This design was run with a modified .lib file in place of the original IHP SG13G2 PDK's. Gate delays, capacitances and power were changed (see the excerpt below), so these are not the results of the original IHP SG13G2. The PDK's .lef, .gds and wire RC files are unchanged.

File: src/rtl/stream_demux2_if.sv
// rtl/stream_demux2_if.sv - handshake bundle between the shared producer, the demux and its two consumers
interface stream_demux2_if #(
  parameter int DATA_W = 8
);
  logic [DATA_W-1:0] in_data;
  logic              in_valid;
  logic              in_last;
  logic              in_ready;
  logic              sel_b1;
  logic              sel_b2;
  logic [DATA_W-1:0] a_data;
  logic              a_valid;
  logic              a_last;
  logic              a_ready;
  logic [DATA_W-1:0] b_data;
  logic              b_valid;
  logic              b_last;
  logic              b_ready;
  logic              busy;

  // master: producer and consumers around the demux
  modport master (
    output in_data, in_valid, in_last, sel_b1, sel_b2, a_ready, b_ready,
    input  in_ready, a_data, a_valid, a_last, b_data, b_valid, b_last, busy
  );

  // slave: the demux itself
  modport slave (
    input  in_data, in_valid, in_last, sel_b1, sel_b2, a_ready, b_ready,
    output in_ready, a_data, a_valid, a_last, b_data, b_valid, b_last, busy
  );
endinterface

File: src/rtl/stream_demux2.sv
// rtl/stream_demux2.sv - two-way packet demux; route chosen on a packet's first beat, one-beat output register
module stream_demux2 #(
  parameter int DATA_W = 8
) (
  input  logic           clk,
  input  logic           rst_n,
  stream_demux2_if.slave bus
);
  typedef enum logic {
    IDLE = 1'b0,
    PKT  = 1'b1
  } state_t;

  state_t            state;
  state_t            state_nxt;
  logic              lock_dest;
  logic              lock_dest_nxt;
  logic              dest;

  logic              r_valid;
  logic              r_dest;
  logic              r_last;
  logic [DATA_W-1:0] r_data;

  logic              in_fire;
  logic              out_fire;

  // only the held beat's own port can drain it; the other ready is ignored
  assign out_fire     = r_valid && (r_dest ? bus.b_ready : bus.a_ready);
  assign bus.in_ready = !r_valid || out_fire;
  assign in_fire      = bus.in_valid && bus.in_ready;

  always_ff @(posedge clk or negedge rst_n) begin
    if (!rst_n) begin
      state     <= IDLE;
      lock_dest <= 1'b0;
    end else begin
      state     <= state_nxt;
      lock_dest <= lock_dest_nxt;
    end
  end

  always_comb begin
    state_nxt     = state;
    lock_dest_nxt = lock_dest;
    dest          = lock_dest;
    case (state)
      IDLE: begin
        dest = bus.sel_b1 && bus.sel_b2;
        if (in_fire) begin
          lock_dest_nxt = dest;
          if (!bus.in_last) state_nxt = PKT;
        end
      end
      PKT: begin
        if (in_fire && bus.in_last) state_nxt = IDLE;
      end
      default: state_nxt = IDLE;
    endcase
  end

  // a load in the same cycle as a drain simply replaces the old beat
  always_ff @(posedge clk or negedge rst_n) begin
    if (!rst_n) begin
      r_valid <= 1'b0;
      r_dest  <= 1'b0;
      r_last  <= 1'b0;
      r_data  <= '0;
    end else if (in_fire) begin
      r_valid <= 1'b1;
      r_dest  <= dest;
      r_last  <= bus.in_last;
      r_data  <= bus.in_data;
    end else if (out_fire) begin
      r_valid <= 1'b0;
    end
  end

  assign bus.a_valid = r_valid && !r_dest;
  assign bus.b_valid = r_valid && r_dest;
  assign bus.a_data  = r_data;
  assign bus.b_data  = r_data;
  assign bus.a_last  = r_last;
  assign bus.b_last  = r_last;
  assign bus.busy    = (state == PKT);
endmodule

File: src/flat_wrapper.sv
// flat-port wrapper written by rule: the top's interface ports become plain ports
module stream_demux2_flat 
#(
  parameter int DATA_W = 8
)
  (clk, rst_n, bus_in_data, bus_in_valid, bus_in_last, bus_sel_b1, bus_sel_b2, bus_a_ready, bus_b_ready, bus_in_ready, bus_a_data, bus_a_valid, bus_a_last, bus_b_data, bus_b_valid, bus_b_last, bus_busy);
  stream_demux2_if #(.DATA_W(DATA_W)) bus_i ();
  input  logic clk;
  input  logic rst_n;
  input wire logic [$bits(bus_i.in_data)-1:0] bus_in_data;
  input wire logic [$bits(bus_i.in_valid)-1:0] bus_in_valid;
  input wire logic [$bits(bus_i.in_last)-1:0] bus_in_last;
  input wire logic [$bits(bus_i.sel_b1)-1:0] bus_sel_b1;
  input wire logic [$bits(bus_i.sel_b2)-1:0] bus_sel_b2;
  input wire logic [$bits(bus_i.a_ready)-1:0] bus_a_ready;
  input wire logic [$bits(bus_i.b_ready)-1:0] bus_b_ready;
  output wire logic [$bits(bus_i.in_ready)-1:0] bus_in_ready;
  output wire logic [$bits(bus_i.a_data)-1:0] bus_a_data;
  output wire logic [$bits(bus_i.a_valid)-1:0] bus_a_valid;
  output wire logic [$bits(bus_i.a_last)-1:0] bus_a_last;
  output wire logic [$bits(bus_i.b_data)-1:0] bus_b_data;
  output wire logic [$bits(bus_i.b_valid)-1:0] bus_b_valid;
  output wire logic [$bits(bus_i.b_last)-1:0] bus_b_last;
  output wire logic [$bits(bus_i.busy)-1:0] bus_busy;
  assign bus_i.in_data = bus_in_data;
  assign bus_i.in_valid = bus_in_valid;
  assign bus_i.in_last = bus_in_last;
  assign bus_i.sel_b1 = bus_sel_b1;
  assign bus_i.sel_b2 = bus_sel_b2;
  assign bus_i.a_ready = bus_a_ready;
  assign bus_i.b_ready = bus_b_ready;
  assign bus_in_ready = bus_i.in_ready;
  assign bus_a_data = bus_i.a_data;
  assign bus_a_valid = bus_i.a_valid;
  assign bus_a_last = bus_i.a_last;
  assign bus_b_data = bus_i.b_data;
  assign bus_b_valid = bus_i.b_valid;
  assign bus_b_last = bus_i.b_last;
  assign bus_busy = bus_i.busy;
  stream_demux2 #(.DATA_W(DATA_W)) u_core (.clk(clk), .rst_n(rst_n), .bus(bus_i));
endmodule
File: config.mk
export PLATFORM = ihp-sg13g2
export DESIGN_NAME = stream_demux2_flat
export DESIGN_NICKNAME = d
export VERILOG_FILES = /design/src/rtl/stream_demux2_if.sv /design/src/rtl/stream_demux2.sv /design/src/flat_wrapper.sv
export SDC_FILE = /design/constraint.sdc
export NUM_CORES = 1
export LEC_CHECK = 0
export BUFFER_PORTS_ARGS = -buffer_cell sg13g2_buf_2
export CORE_AREA = 25 25 88 91
export CTS_CLUSTER_SIZE = 7
export DETAILED_ROUTE_END_ITERATION = 12
export DIE_AREA = 0 0 113 116
export GPL_ROUTABILITY_DRIVEN = 0
export GPL_TIMING_DRIVEN = 0
export HOLD_SLACK_MARGIN = 0.15
export LIB_FILES = /design/modified/sg13g2_stdcell_typ_1p20V_25C.lib
export SLEW_MARGIN = 15
export SYNTH_ARGS = -nofsm -noshare
export SYNTH_HDL_FRONTEND = slang
export SYNTH_SLANG_ARGS = --single-unit
File: constraint.sdc
create_clock -name clk -period 2.9 [get_ports clk]
set_input_delay 0.29 -clock clk [delete_from_list [all_inputs] [get_ports clk]]
set_output_delay 0.29 -clock clk [all_outputs]
set_load 0.005 [all_outputs]
File: ihp-sg13g2_excerpts/config.mk
# From ihp-sg13g2/config.mk (excerpt)
# A value set with ?= is a default, which the design's own settings replace.
export DONT_USE_CELLS += \
sg13g2_lgcp_1 \
sg13g2_sighold \
sg13g2_slgcp_1 \
sg13g2_dfrbp_2
export IO_PLACER_V ?= Metal2
export IO_PLACER_H ?= Metal3
export CORE_MARGIN ?= 17.5
export PLACE_DENSITY ?= 0.65
export MIN_ROUTING_LAYER    ?= Metal2
export MAX_ROUTING_LAYER    ?= Metal5
File: ihp-sg13g2_excerpts/tech.lef
# From ihp-sg13g2/lef/sg13g2_tech.lef (excerpt)
LAYER Metal1
  TYPE ROUTING ;
  DIRECTION HORIZONTAL ;
  PITCH 0.42 ;
  WIDTH 0.16 ;
END Metal1
LAYER Metal2
  TYPE ROUTING ;
  DIRECTION VERTICAL ;
  PITCH 0.48 ;
  WIDTH 0.20 ;
END Metal2
LAYER Metal3
  TYPE ROUTING ;
  DIRECTION HORIZONTAL ;
  PITCH 0.42 ;
  WIDTH 0.20 ;
END Metal3
LAYER Metal4
  TYPE ROUTING ;
  DIRECTION VERTICAL ;
  PITCH 0.48 ;
  WIDTH 0.20 ;
END Metal4
LAYER Metal5
  TYPE ROUTING ;
  DIRECTION HORIZONTAL ;
  PITCH 0.42 ;
  WIDTH 0.20 ;
END Metal5
# From ihp-sg13g2/lef/sg13g2_stdcell.lef (excerpt)
SITE CoreSite
  CLASS CORE ;
  SIZE 0.48 BY 3.78 ;
END CoreSite
File: ihp-sg13g2_excerpts/setRC.tcl
# From ihp-sg13g2/setRC.tcl (excerpt)
# Resistance in kohm and capacitance in pF, per um of wire. Final timing uses extracted values instead.
set_layer_rc -layer Metal2 -resistance 2.53519E-03 -capacitance 1.69121E-04
set_layer_rc -layer Metal3 -resistance 1.54329E-03 -capacitance 1.82832E-04
set_layer_rc -layer Metal4 -resistance 6.31424E-04 -capacitance 1.66454E-04
set_layer_rc -layer Metal5 -resistance 6.84051E-04 -capacitance 8.57431E-05
set_wire_rc -signal -resistance 2.07259E-03 -capacitance 1.73072E-04
set_wire_rc -clock -resistance 2.48603E-03 -capacitance 1.44812E-04
File: ihp-sg13g2_excerpts/modified/cells.lib
/* modified .lib: these are not the original PDK's values */
/* Excerpt of the modified library that the flow read. Cells: for some kinds of gate, the type with
   the most instances after synthesis of run 1. It also covers part of the worst setup path after
   layout of run 1. Delay tables are given for some arcs of that path, cut to the rows and columns
   near its slews and loads. Of an arc's conditions, only those that set its delay on the path are
   kept. The other tables are samples, cut to their first index points. Other cells, attributes and
   tables are omitted. */
/* /design/modified/sg13g2_stdcell_typ_1p20V_25C.lib (modified) */
library (sg13g2_stdcell_typ_1p20V_25C) {
  delay_model : table_lookup;
  capacitive_load_unit (1,pf);
  leakage_power_unit : "1pW";
  time_unit : "1ns";
  voltage_unit : "1V";
  input_threshold_pct_fall : 50;
  input_threshold_pct_rise : 50;
  nom_voltage : 1.2;
  output_threshold_pct_fall : 50;
  output_threshold_pct_rise : 50;
  slew_lower_threshold_pct_fall : 20;
  slew_lower_threshold_pct_rise : 20;
  slew_upper_threshold_pct_fall : 80;
  slew_upper_threshold_pct_rise : 80;
  power_lut_template (POWER_7x7ds1) {
    variable_1 : input_transition_time;
    variable_2 : total_output_net_capacitance;
  }
  lu_table_template (TIMING_DELAY_7x7ds1) {
    variable_1 : input_net_transition;
    variable_2 : total_output_net_capacitance;
  }
  power_lut_template (passive_POWER_7x1ds1) {
    variable_1 : input_transition_time;
  }
  cell (sg13g2_a21oi_1) {
    area : 9.072;
    cell_leakage_power : 133.938;
    pin (Y) {
      direction : "output";
      function : "!((A1*A2)+B1)";
      timing () {
        related_pin : "A1";
        timing_sense : negative_unate;
        timing_type : combinational;
        cell_rise (TIMING_DELAY_7x7ds1) {
          index_1 ("0.0186, 0.0966");
          index_2 ("0.001, 0.0234");
          values ( \
            "0.0318989, 0.121518", \
            "0.0494005, 0.14359" \
          );
        }
      }
    }
    pin (A1) {
      direction : "input";
      capacitance : 0.00310434;
    }
    pin (A2) {
      direction : "input";
      capacitance : 0.00314097;
    }
    pin (B1) {
      direction : "input";
      capacitance : 0.00296464;
    }
  }
  cell (sg13g2_and2_1) {
    area : 9.072;
    cell_leakage_power : 174.765;
    pin (X) {
      direction : "output";
      function : "(A*B)";
      timing () {
        related_pin : "A";
        timing_sense : positive_unate;
        timing_type : combinational;
        cell_rise (TIMING_DELAY_7x7ds1) {
          index_1 ("0.0186, 0.0966");
          index_2 ("0.001, 0.0234, 0.039");
          values ( \
            "0.0596677, 0.121574, 0.160907", \
            "0.0886385, 0.151421, 0.190685" \
          );
        }
      }
    }
    pin (A) {
      direction : "input";
      capacitance : 0.00233916;
    }
    pin (B) {
      direction : "input";
      capacitance : 0.00233323;
    }
  }
  cell (sg13g2_buf_1) {
    area : 7.2576;
    cell_leakage_power : 143.412;
    pin (X) {
      direction : "output";
      function : "A";
      timing () {
        related_pin : "A";
        timing_sense : positive_unate;
        timing_type : combinational;
        cell_rise (TIMING_DELAY_7x7ds1) {
          index_1 ("0.0186, 0.0966");
          index_2 ("0.039, 0.0648");
          values ( \
            "0.171602, 0.249285", \
            "0.208305, 0.285865" \
          );
        }
      }
      internal_power () {
        related_pin : "A";
        rise_power (POWER_7x7ds1) {
          index_1 ("0.0186, 0.0966");
          index_2 ("0.001, 0.0234");
          values ( \
            "0.00920022, 0.00986032", \
            "0.00876331, 0.00930437" \
          );
        }
      }
    }
    pin (A) {
      direction : "input";
      capacitance : 0.00194652;
    }
  }
  cell (sg13g2_buf_8) {
    area : 23.5872;
    pin (X) {
      direction : "output";
      function : "A";
      timing () {
        related_pin : "A";
        timing_sense : positive_unate;
        timing_type : combinational;
        cell_rise (TIMING_DELAY_7x7ds1) {
          index_1 ("0.0966, 0.174, 0.3294");
          index_2 ("0.001, 0.1872, 0.312");
          values ( \
            "0.101173, 0.181111, 0.228326", \
            "0.127738, 0.209796, 0.25691", \
            "0.166152, 0.25303, 0.299763" \
          );
        }
      }
    }
    pin (A) {
      direction : "input";
      capacitance : 0.00736657;
    }
  }
  cell (sg13g2_dfrbpq_1) {
    area : 48.9888;
    cell_leakage_power : 786.195;
    pin (Q) {
      direction : "output";
      function : "IQ";
      timing () {
        related_pin : "CLK";
        timing_sense : non_unate;
        timing_type : rising_edge;
        cell_rise (TIMING_DELAY_7x7ds1) {
          index_1 ("0.0186, 0.0966");
          index_2 ("0.001, 0.0234");
          values ( \
            "0.164128, 0.232634", \
            "0.203577, 0.272687" \
          );
        }
      }
    }
    pin (CLK) {
      direction : "input";
      capacitance : 0.00213265;
      internal_power () {
        rise_power (passive_POWER_7x1ds1) {
          index_1 ("0.0186, 0.0966");
          values ( \
            "0.0197738, 0.0190823" \
          );
        }
      }
    }
    pin (D) {
      direction : "input";
      capacitance : 0.00109311;
    }
    pin (RESET_B) {
      direction : "input";
      capacitance : 0.00391673;
    }
    ff (IQ,IQN) {
      clear : "RESET_B'";
      clocked_on : "CLK";
      next_state : "D";
    }
  }
  cell (sg13g2_inv_1) {
    area : 5.4432;
    cell_leakage_power : 125.376;
    pin (Y) {
      direction : "output";
      function : "!(A)";
      timing () {
        related_pin : "A";
        timing_sense : negative_unate;
        timing_type : combinational;
        cell_rise (TIMING_DELAY_7x7ds1) {
          index_1 ("0.0186, 0.0966");
          index_2 ("0.001, 0.0234");
          values ( \
            "0.0158348, 0.0653706", \
            "0.0306717, 0.0980818" \
          );
        }
      }
    }
    pin (A) {
      direction : "input";
      capacitance : 0.00252336;
    }
  }
  cell (sg13g2_mux2_1) {
    area : 18.144;
    cell_leakage_power : 288.217;
    pin (X) {
      direction : "output";
      function : "(!S*A0)+(S*A1)";
      timing () {
        related_pin : "S";
        timing_sense : negative_unate;
        timing_type : combinational;
        when : "(A0 * !A1)";
        cell_fall (TIMING_DELAY_7x7ds1) {
          index_1 ("0.0186, 0.0966, 0.174, 0.3294, 0.6408");
          index_2 ("0.001, 0.0234");
          values ( \
            "0.139993, 0.206731", \
            "0.173712, 0.240377", \
            "0.195199, 0.261745", \
            "0.22602, 0.292661", \
            "0.271101, 0.337766" \
          );
        }
      }
      internal_power () {
        related_pin : "S";
        rise_power (POWER_7x7ds1) {
          index_1 ("0.0186, 0.0966");
          index_2 ("0.001, 0.0234, 0.039");
          values ( \
            "0.0146136, 0.0152264, 0.0152706", \
            "0.0144665, 0.0150482, 0.0151423" \
          );
        }
      }
    }
    pin (A0) {
      direction : "input";
      capacitance : 0.00291958;
    }
    pin (A1) {
      direction : "input";
      capacitance : 0.00302884;
    }
    pin (S) {
      direction : "input";
      capacitance : 0.00530283;
    }
  }
  cell (sg13g2_nand2b_1) {
    area : 9.072;
    cell_leakage_power : 284.246;
    pin (Y) {
      direction : "output";
      function : "!(!A_N*B)";
      timing () {
        related_pin : "A_N";
        timing_sense : positive_unate;
        timing_type : combinational;
        cell_rise (TIMING_DELAY_7x7ds1) {
          index_1 ("0.0186, 0.0966");
          index_2 ("0.001, 0.0234");
          values ( \
            "0.051569, 0.116387", \
            "0.0845867, 0.14997" \
          );
        }
      }
    }
    pin (A_N) {
      direction : "input";
      capacitance : 0.0019507;
    }
    pin (B) {
      direction : "input";
      capacitance : 0.00263207;
    }
  }
  cell (sg13g2_nor2b_1) {
    area : 9.072;
    cell_leakage_power : 188.874;
    pin (Y) {
      direction : "output";
      function : "!(A+!B_N)";
      timing () {
        related_pin : "A";
        timing_sense : negative_unate;
        timing_type : combinational;
        cell_rise (TIMING_DELAY_7x7ds1) {
          index_1 ("0.0186, 0.0966, 0.174");
          index_2 ("0.001, 0.0234");
          values ( \
            "0.0268447, 0.127747", \
            "0.0442731, 0.154554", \
            "0.0536684, 0.17997" \
          );
        }
      }
    }
    pin (A) {
      direction : "input";
      capacitance : 0.0026019;
    }
    pin (B_N) {
      direction : "input";
      capacitance : 0.00201668;
    }
  }
  cell (sg13g2_o21ai_1) {
    area : 9.072;
    cell_leakage_power : 248.214;
    pin (Y) {
      direction : "output";
      function : "!((A1+A2)*B1)";
      timing () {
        related_pin : "A2";
        timing_sense : negative_unate;
        timing_type : combinational;
        cell_rise (TIMING_DELAY_7x7ds1) {
          index_1 ("0.0186, 0.0966, 0.174");
          index_2 ("0.001, 0.0234, 0.039");
          values ( \
            "0.0660867, 0.244491, 0.365822", \
            "0.0993241, 0.284751, 0.406479", \
            "0.122652, 0.324078, 0.446301" \
          );
        }
      }
    }
    pin (A1) {
      direction : "input";
      capacitance : 0.0028321;
    }
    pin (A2) {
      direction : "input";
      capacitance : 0.0028061;
    }
    pin (B1) {
      direction : "input";
      capacitance : 0.00269609;
    }
  }
}
(results with the modified .lib)
Word level (Yosys, flattened, before mapping) --
Cells that the tools add are included.
Cells by class: multiplexer cells 8, bitwise operators 1, reductions and logical operators 11
Operators with widths (count):
- 2-to-1 mux 1 bit | 7
- logical AND 1 bit | 6
- zero test 1 bit | 2
- one-hot mux 1 bit (2 select lines) | 1
- AND reduction 2 bit | 1
- nonzero test 2 bit | 1
- logical OR 1 bit | 1
- inverter 1 bit | 1
Storage, ports and cells: register bits after elaboration 13, input port bits 16, output and inout port bits 22, word-level logic and storage cells 26

Depth between registers and ports, before layout --
Gate-level depths: netlist of run 1.
depth in word-level cells 7, gate-level depth with buffers 4, depth with buffers taken out 3

Least setup slack after synthesis of run 1 --
Ideal clock, no wire load.
path kind input to register, start point in bus_a_ready, end point reg u_core.state (netlist: u_core.bus.busy), setup time 0.128 ns, arrival time 0.819 ns, required time 2.772 ns, slack 1.953 ns, stages 4, buffers on the path 1, cells stage by stage mux2_1 o21ai_1 buf_8 mux2_1
On the way: word-level cells in the longest chain between the ends 7, elaborated cells between the ends (all ways) 8, those cells by class 4 x mux; 4 x reduce/logical
Ends and longest elaborated chain:
- from (decl) | line flat_wrapper.sv:15 | input wire logic [$bits(bus_i.a_ready)-1:0] bus_a_ready;
- 2-to-1 mux 1 bit (*) | line stream_demux2.sv:29 | assign out_fire = r_valid && (r_dest ? bus.b_ready : bus.a_ready);
- logical AND 1 bit (*) | line stream_demux2.sv:29
- logical OR 1 bit (*) | line stream_demux2.sv:30 | assign bus.in_ready = !r_valid || out_fire;
- logical AND 1 bit (*) | line stream_demux2.sv:31 | assign in_fire = bus.in_valid && bus.in_ready;
- logical AND 1 bit | line stream_demux2.sv:56 | if (in_fire && bus.in_last) state_nxt = IDLE;
- 2-to-1 mux 1 bit | line stream_demux2.sv:56
- one-hot mux 1 bit (2 select lines) (*) | line stream_demux2.sv:47 | case (state)
- to (signal assigned) | line stream_demux2.sv:38 | state <= state_nxt;
- to (decl) | line stream_demux2.sv:14 | state_t state;
Mark *: on every way between the ends. The rest lies on a longest branch, timed or not. A chain may end at the register's enable or synchronous reset.

Final worst setup path of run 1 --
start point reg u_core.r_dest, end point reg u_core.r_data[5] (netlist: u_core.bus.a_data[5])
On the way: word-level cells in the longest chain between the ends 4
Ends and longest elaborated chain:
- from (decl) | line stream_demux2.sv:21 | logic r_dest;
- from (signal assigned) | line stream_demux2.sv:71 | r_dest <= dest;
- 2-to-1 mux 1 bit | line stream_demux2.sv:29
- logical AND 1 bit | line stream_demux2.sv:29
- logical OR 1 bit | line stream_demux2.sv:30
- logical AND 1 bit | line stream_demux2.sv:31
- to (signal assigned) | line stream_demux2.sv:73 | r_data <= bus.in_data;
- to (decl) | line stream_demux2.sv:23 | logic [DATA_W-1:0] r_data;
No other way between the ends.

Use of the excerpt's cells after synthesis of run 1 --
Cells by type:
- dfrbpq_1 | count 13, area 636.9 um2
- mux2_1 | count 12, area 217.7 um2
- buf_1 | count 9, area 65.3 um2
- o21ai_1 | count 5, area 45.4 um2
- nand2b_1 | count 3, area 27.2 um2
- inv_1 | count 3, area 16.3 um2
- and2_1 | count 2, area 18.1 um2
- nor2b_1 | count 2, area 18.1 um2
- buf_8 | count 1, area 23.6 um2
- a21oi_1 | count 1, area 9.1 um2
- types not in the excerpt (2) | count 2, area 14.5 um2
- all cells | count 53, area 1092.3 um2

Worst setup path after layout of run 1, arc by arc --
With extracted wires. A load is pins plus wire; the timer also models wire resistance, so a delay can differ from the table's value at that load.
Launch: path kind register to register, launch clock arrival 0.1792 ns
Arcs:
- dfrbpq_1 | arc CLK to Q, edge in and out rise to rise, wire delay to the input 0.0000 ns, input transition 0.0745 ns, fanout 5, output load 0.0222 pF, cell delay 0.2575 ns
- mux2_1 | arc S to X, edge in and out rise to fall, wire delay to the input 0.0005 ns, input transition 0.1022 ns, fanout 3, output load 0.0119 pF, cell delay 0.2076 ns
- o21ai_1 | arc A2 to Y, edge in and out fall to rise, wire delay to the input 0.0001 ns, input transition 0.0600 ns, fanout 1, output load 0.0078 pF, cell delay 0.1388 ns
- buf_8 | arc A to X, edge in and out rise to rise, wire delay to the input 0.0000 ns, input transition 0.1318 ns, fanout 3, output load 0.0235 pF, cell delay 0.1230 ns
- buf_1 | arc A to X, edge in and out rise to rise, wire delay to the input 0.0001 ns, input transition 0.0324 ns, fanout 8, output load 0.0590 pF, cell delay 0.2376 ns
- mux2_1 | arc S to X, edge in and out rise to fall, wire delay to the input 0.0012 ns, input transition 0.2638 ns, fanout 1, output load 0.0028 pF, cell delay 0.2182 ns
At the end point: arrival time 1.3638 ns, required time 2.9693 ns, slack 1.6056 ns

(results with the modified .lib)
==> key figures, run 1 <==
Floorplan
  – Num rows: 17
  – Tap Count: 0
  – Core Area: 4010 µm²
  – Die X: 113 µm
  – Initial core utilization: 0.272
  – Die Ht: ~120 µm
  – Ports: 38
  – Die Area: around 13000 µm²

Yosys
  – Netlist cell types: 12
  – Synth top cells by count: dfrbpq_1 (13), mux2_1 (12), buf_1 (9), o21ai_1 (5)
  – FF+latch count, synth: 13
  – Ranking of synthesized cells by area: dfrbpq_1 (58%), mux2_1 (20%), buf_1 (6.0%), o21ai_1 (4.2%), nand2b_1 (2.5%)
  – Syn Nets: 69
  – Count leader, synth: dfrbpq_1
  – Ys flop type: dfrbpq_1
  – Biggest area consumer among synthesized cells: dfrbpq_1
  – Average cell area after synthesis: between 20 and 25 µm²
  – Register area share after synthesis: 0.583
  – Synth warn: 1
  – Netlist Area Pre-Place: roughly 1100 µm²
  – Share of the synthesized area in the top cell type: 0.583
  – Post-Synthesis Cells: 53

Detailed routing
  – Iteration-0 DRC Markers: 13
  – Vias per inst: between 4 and 5
  – Pre-antenna DRT Iters: 4
  – Post-route ant nets: 0
  – Post-Route WL: 2620 µm
  – Via count: between 400 and 500
  – Post-route DRC violation count: 0
  – Avg WL per Cell: 27.0 µm

Global routing
  – Largest net degree at the start of global routing: 9
  – Vias in the first global route: about 520
  – Initial antenna violation count: 0
  – First-pass GRT wire length: between 3000 and 4000 µm
  – Remaining Overflow, GRT: 0
  – GRT Resource Usage Total: 0.0290

Min path
  – Hold path cells: 3
  – Hold Path Class: input pin to flip-flop

Worst setup path
  – CP dominant cell by count: mux2_1
  – Critical path class: flip-flop to flip-flop
  – CP Launch Type: flip-flop
  – Critical path's largest stage delay: between 0.2 and 0.3 ns
  – Required @ worst endpoint: 2.97 ns
  – CP Cell Sequence: mux2_1 -> o21ai_1 -> buf_8 -> buf_1 -> mux2_1
  – WP buf/inv: 2
  – Critical path peak fanout: 8
  – Crit-path slowest cell: dfrbpq_1
  – Worst Setup End Kind: flip-flop
  – Crit. path cell count: 5
  – Worst reg-to-reg path cell count: 5
  – Critical Path AT: 1.36 ns
  – Family with the most delay on the worst path: multiplexers

Clock network
  – Skew-Pair Late Insertion Delay: 0.18 ns
  – CTS tree: done
  – Worst-path clk slew: roughly 0.07 ns
  – Post-CTS resize count: 0
  – Max clock buf depth: 2
  – H-tree levels: 1
  – CTS root buffer: buf_2
  – Post-CTS Setup Inserts: 0
  – CTS buffer count: 3
  – CTS sink count: 13
  – Hold Buf Count CTS: 0

STA
  – Max Freq: a little under 0.8 GHz
  – Unrepaired setup endpoints after global routing: false
  – Final setup fails: 0
  – Final Cycle Share: 0.446
  – Max-fanout violation count: 0
  – Final Hold Fails: 0
  – Final min period: 1.29 ns
  – Slew Viols, Final: 0
  – Setup TNS: 0 ns
  – Slew HR: 0.895
  – Hold WS: 0.284 ns
  – Setup Skew: about 0.00045 ns
  – Worst slew pin tran: roughly 0.26 ns

Final layout
  – P&R area growth vs syn: 36.0%
  – Antenna fix cells: 0
  – Area of the multi-input gates: ~350 µm²
  – FF+latch area: about 640 µm²
  – Share of cells above drive strength 1: 0.433
  – Final Net Count: 114
  – Filler cell count: 264

Outcome
  – Status: complete, no violations

Power
  – Power Density: roughly 610 nW/µm²
  – VDD IR max: around 3700 µV
  – Leakage power: 269 nW

Flow run
  – Max Cap Viol: 0

Placement
  – IO Port Bufs: 37
  – Dpl hpwl: around 2300 µm
==> registers in the layout, summed over array words and instances, names as in the netlist <==
name,cells
u_core.bus.a_data,8
u_core.bus.a_last,1
u_core.bus.busy,1
u_core.lock_dest,1
u_core.r_dest,1
u_core.r_valid,1
==> placed cells by master, fill, tap and decap left out <==
| master | Yosys | layout |
|---|---|---|
| buf_1 | 9 | 12 |
| nor2_1 | 1 | 1 |
| buf_2 | 0 | 41 |
| o21ai_1 | 5 | 5 |
| nor2b_1 | 2 | 2 |
| a21oi_1 | 1 | 1 |
| nand2_1 | 1 | 1 |
| buf_8 | 1 | 1 |
| mux2_1 | 12 | 12 |
| dfrbpq_1 | 13 | 13 |
| and2_1 | 2 | 2 |
| nand2b_1 | 3 | 3 |
| inv_1 | 3 | 3 |
==> worst paths after layout <==
check / end / slack [ns] / from
setup / recovery: u_core.bus.a_data[5]$_DFFE_PN0P_ / 1.61 / u_core.r_dest$_DFFE_PN0P_
hold / removal: u_core.r_valid$_DFFE_PN0P_ / 0.28 / bus_in_valid
setup reg to reg: u_core.bus.a_data[5]$_DFFE_PN0P_ / 1.61 / u_core.r_dest$_DFFE_PN0P_
hold reg to reg: u_core.lock_dest$_DFFE_PN0P_ / 0.34 / u_core.lock_dest$_DFFE_PN0P_
max in group asynchronous: u_core.bus.a_data[0]$_DFFE_PN0P_ / 2.35 / rst_n
min in group asynchronous: u_core.r_dest$_DFFE_PN0P_ / 0.47 / rst_n
==> worst reg2reg max path: stages (launching register included) <==
cell and delay (ns):
dfrbpq_1 0.26, mux2_1 0.21, o21ai_1 0.14, buf_8 0.12, buf_1 0.24, mux2_1 0.22
==> final cells by class <==
cell class,instances,area share
multi-input cells,27,0.236
clock buffers,4,0.0244
inverters,3,0.0110
plain buffers,10,0.0598
repair buffers,40,0.241
flip-flops and latches,13,0.429
==> where the power goes <==
| group | internal [W] | total [W] | switching, W |
|---|---|---|---|
| sequential | 0.000564 | 0.000589 | 0.0000258 |
| clock | 0.0000438 | 0.0000776 | 0.0000336 |
| combinational | 0.000181 | 0.000243 | 0.0000614 |
==> cells by family after synthesis <==
logic type / Yosys count / share of synthesized area
flops: 13 / 0.583
buf+inv: 13 / 0.0963
mux: 12 / 0.199
simple gates: 9 / 0.0714
compound gates: 6 / 0.0498
==> through the flow <==
step           utilization  worst slack, ns  total power [W]  cell area, µm²  instances
5_1_grt              0.371             1.50         0.000947            1490         97
2_1_floorplan            -             1.95         0.000716            1090         53
6_report             0.371             1.61         0.000910            1490         97
3_3_place_gp         0.356             1.84         0.000843            1430         90
3_5_place_dp         0.362             1.53         0.000850            1450         93
4_1_cts              0.371             1.57         0.000921            1490         97
==> layer usage <==
layer / up-vias / wire (µm) / GRT usage
Metal1: 268 / - / -
Metal2: 202 / 1380 / 0.0707
Metal3: 8 / 1220 / 0.0473
Metal4: 0 / 28 / 0
Metal5: - / 0 / 0
Note: power is estimated with default switching activity, not from simulation.
==> run 2, diff against run 1 <==
clock period = 1.1 ns   (was 2.9 ns; I/O delays follow)
(results with the modified .lib)
==> key figures, run 2 (synthesis results as in run 1) <==
Outcome
  – Status: complete, no violations

STA
  – Slew HR: 0.918
  – Hold WS: around 0.19 ns
  – Final Hold Fails: 0
  – Worst slew pin tran: a little over 0.2 ns
  – Setup Skew: roughly 0.0015 ns
  – Slew Viols, Final: 0
  – Max Freq: slightly below 1 GHz
  – Final Cycle Share: 0.939
  – Max-fanout violation count: 0
  – Unrepaired setup endpoints after global routing: false
  – Final setup fails: 0
  – Final min period: ~1.0 ns

Final layout
  – Antenna fix cells: 0
  – P&R area growth vs syn: 53.3%
  – Number of flip-flops in the largest register: 8
  – Commonest non-fill, non-tap cell in the layout: buf_2
  – Share of cells above drive strength 1: 0.407
  – Area of the multi-input gates: ~350 µm²
  – Final Net Count: 125
  – Final instance area: around 1700 µm²
  – Filler cell count: 253
  – FF+latch area: roughly 640 µm²
  – Most frequent cells in the layout: buf_2 (41), mux2_1 (12), buf_1 (12), dfrbpq_1 (12), dlygate4sd3_1 (10)
  – Finished Core Util: 0.418

Detailed routing
  – Post-route ant nets: 0
  – Post-Route WL: roughly 2800 µm
  – Post-route DRC violation count: 0
  – Vias per inst: approximately 4.8
  – Pre-antenna DRT Iters: 4
  – Avg WL per Cell: roughly 26 µm
  – Iteration-0 DRC Markers: 12
  – Via count: slightly above 500

Floorplan
  – Num rows: 17
  – Core Area: 4010 µm²
  – Ports: 38
  – Tap Count: 0
  – Die Ht: 116 µm
  – Die Area: 13100 µm²
  – Die X: between 100 and 150 µm
  – Initial core utilization: 0.272

Power
  – Switch Pwr: about 0.00033 W
  – Internal power: around 0.0021 W
  – VDD IR max: 9980 µV
  – Clock network fraction of total power: 0.083
  – Logic pwr share: 0.288
  – Reg power frac: 0.629
  – Power Density: between 1000 and 1500 nW/µm²
  – Leakage power: approximately 250 nW
  – Switching share of total power: 0.132

Worst setup path
  – Critical R2R Launch: u_core.r_dest$_DFFE_PN0P_
  – Worst R2R End: u_core.bus.a_last$_DFFE_PN0P_
  – Critical Path AT: around 1.1 ns
  – Reg2reg setup slack: between 0.06 and 0.07 ns
  – Critical path class: flip-flop to flip-flop
  – Worst setup path start: u_core.r_dest$_DFFE_PN0P_
  – Required @ worst endpoint: about 1.2 ns
  – Worst Setup End Kind: flip-flop
  – Critical path peak fanout: 8
  – Worst reg-to-reg path cell count: 5
  – CP Launch Type: flip-flop

Global routing
  – Initial antenna violation count: 0
  – Largest net degree at the start of global routing: 9
  – Remaining Overflow, GRT: 0
  – Vias in the first global route: between 500 and 600
  – GRT Resource Usage Total: 0.0311
  – First-pass GRT wire length: between 4000 and 5000 µm

Placement
  – Post-DP Area: ~1400 µm²
  – Dpl hpwl: approximately 2300 µm
  – IO Port Bufs: 37

Flow run
  – Max Cap Viol: 0

Clock network
  – CTS sink count: 13
  – CTS root buffer: buf_2
  – CTS tree: done
  – Skew-Pair Late Insertion Delay: 0.18 ns
  – Max clock buf depth: 2
  – CTS buffer count: 3
  – H-tree levels: 1
  – Worst-path clk slew: around 0.070 ns

Min path
  – Min-Delay Startpoint: bus_b_ready
  – Hold path cells: 4
  – Hold Path Sink: u_core.r_dest$_DFFE_PN0P_
  – Hold Path Class: input pin to flip-flop
==> run 2: how the worst max path moves through the flow <==
stage | endpoint | slack (ns) | cells past startpoint
after floorplan | u_core.bus.busy$_DFF_PN0_ | 0.17 | 4
after global placement | u_core.bus.a_data[5]$_DFFE_PN0P_ | 0.11 | 4
after detailed placement | u_core.bus.busy$_DFF_PN0_ | -0.20 | 5
after CTS | u_core.bus.a_data[4]$_DFFE_PN0P_ | 0.05 | 5
after global routing | u_core.bus.a_data[0]$_DFFE_PN0P_ | 0.01 | 5
final | u_core.bus.a_last$_DFFE_PN0P_ | 0.07 | 5
==> run 2: power groups by stage <==
stage,clock network (W),logic [W],registers (W)
after floorplan,0,0.000317,0.00157
after global routing,0.000225,0.000776,0.00157
after CTS,0.000210,0.000731,0.00156
after detailed placement,0,0.000664,0.00158
final,0.000205,0.000710,0.00155
after global placement,0,0.000645,0.00158
==> run 2: final cells by class <==
class	instances	share of cell area
Inverter	3	0.00975
Sequential cell	13	0.381
Buffer	10	0.0531
Multi-Input combinational cell	27	0.209
Clock buffer	4	0.0217
Timing Repair Buffer	51	0.325
==> run 2: metrics by stage <==
stage	cells	setup WS, ns	power, W	setup TNS [ns]
3_3_place_gp	90	0.108	0.00222	0
5_1_grt	108	0.0138	0.00257	0
4_1_cts	108	0.0528	0.00250	0
3_5_place_dp	93	-0.196	0.00224	-1.53
2_1_floorplan	53	0.168	0.00189	0
6_report	108	0.0674	0.00247	0
==> run 2: worst max-delay path, stage by stage, from the launching register on <==
cell and delay (ns):
dfrbpq_2 0.22, mux2_1 0.18, o21ai_1 0.15, buf_8 0.12, buf_8 0.09, mux2_1 0.16
==> run 2: per-layer routing <==
layer | share of wire | vias up | global-route usage | routed length (µm)
Metal1 | - | 290 | - | -
Metal2 | 0.54 | 217 | 0.0777 | 1490
Metal3 | 0.45 | 6 | 0.0493 | 1250
Metal4 | 0.0080 | 0 | 0 | 22
Metal5 | 0 | - | 0 | 0
==> run 2: what timing repair did <==
item                       4_1_cts  5_1_grt
hold endpoints to repair        12        0
setup endpoints to repair        8        0
hold buffers                    10        0
setup buffers                    1        0
gates resized for setup          4        0
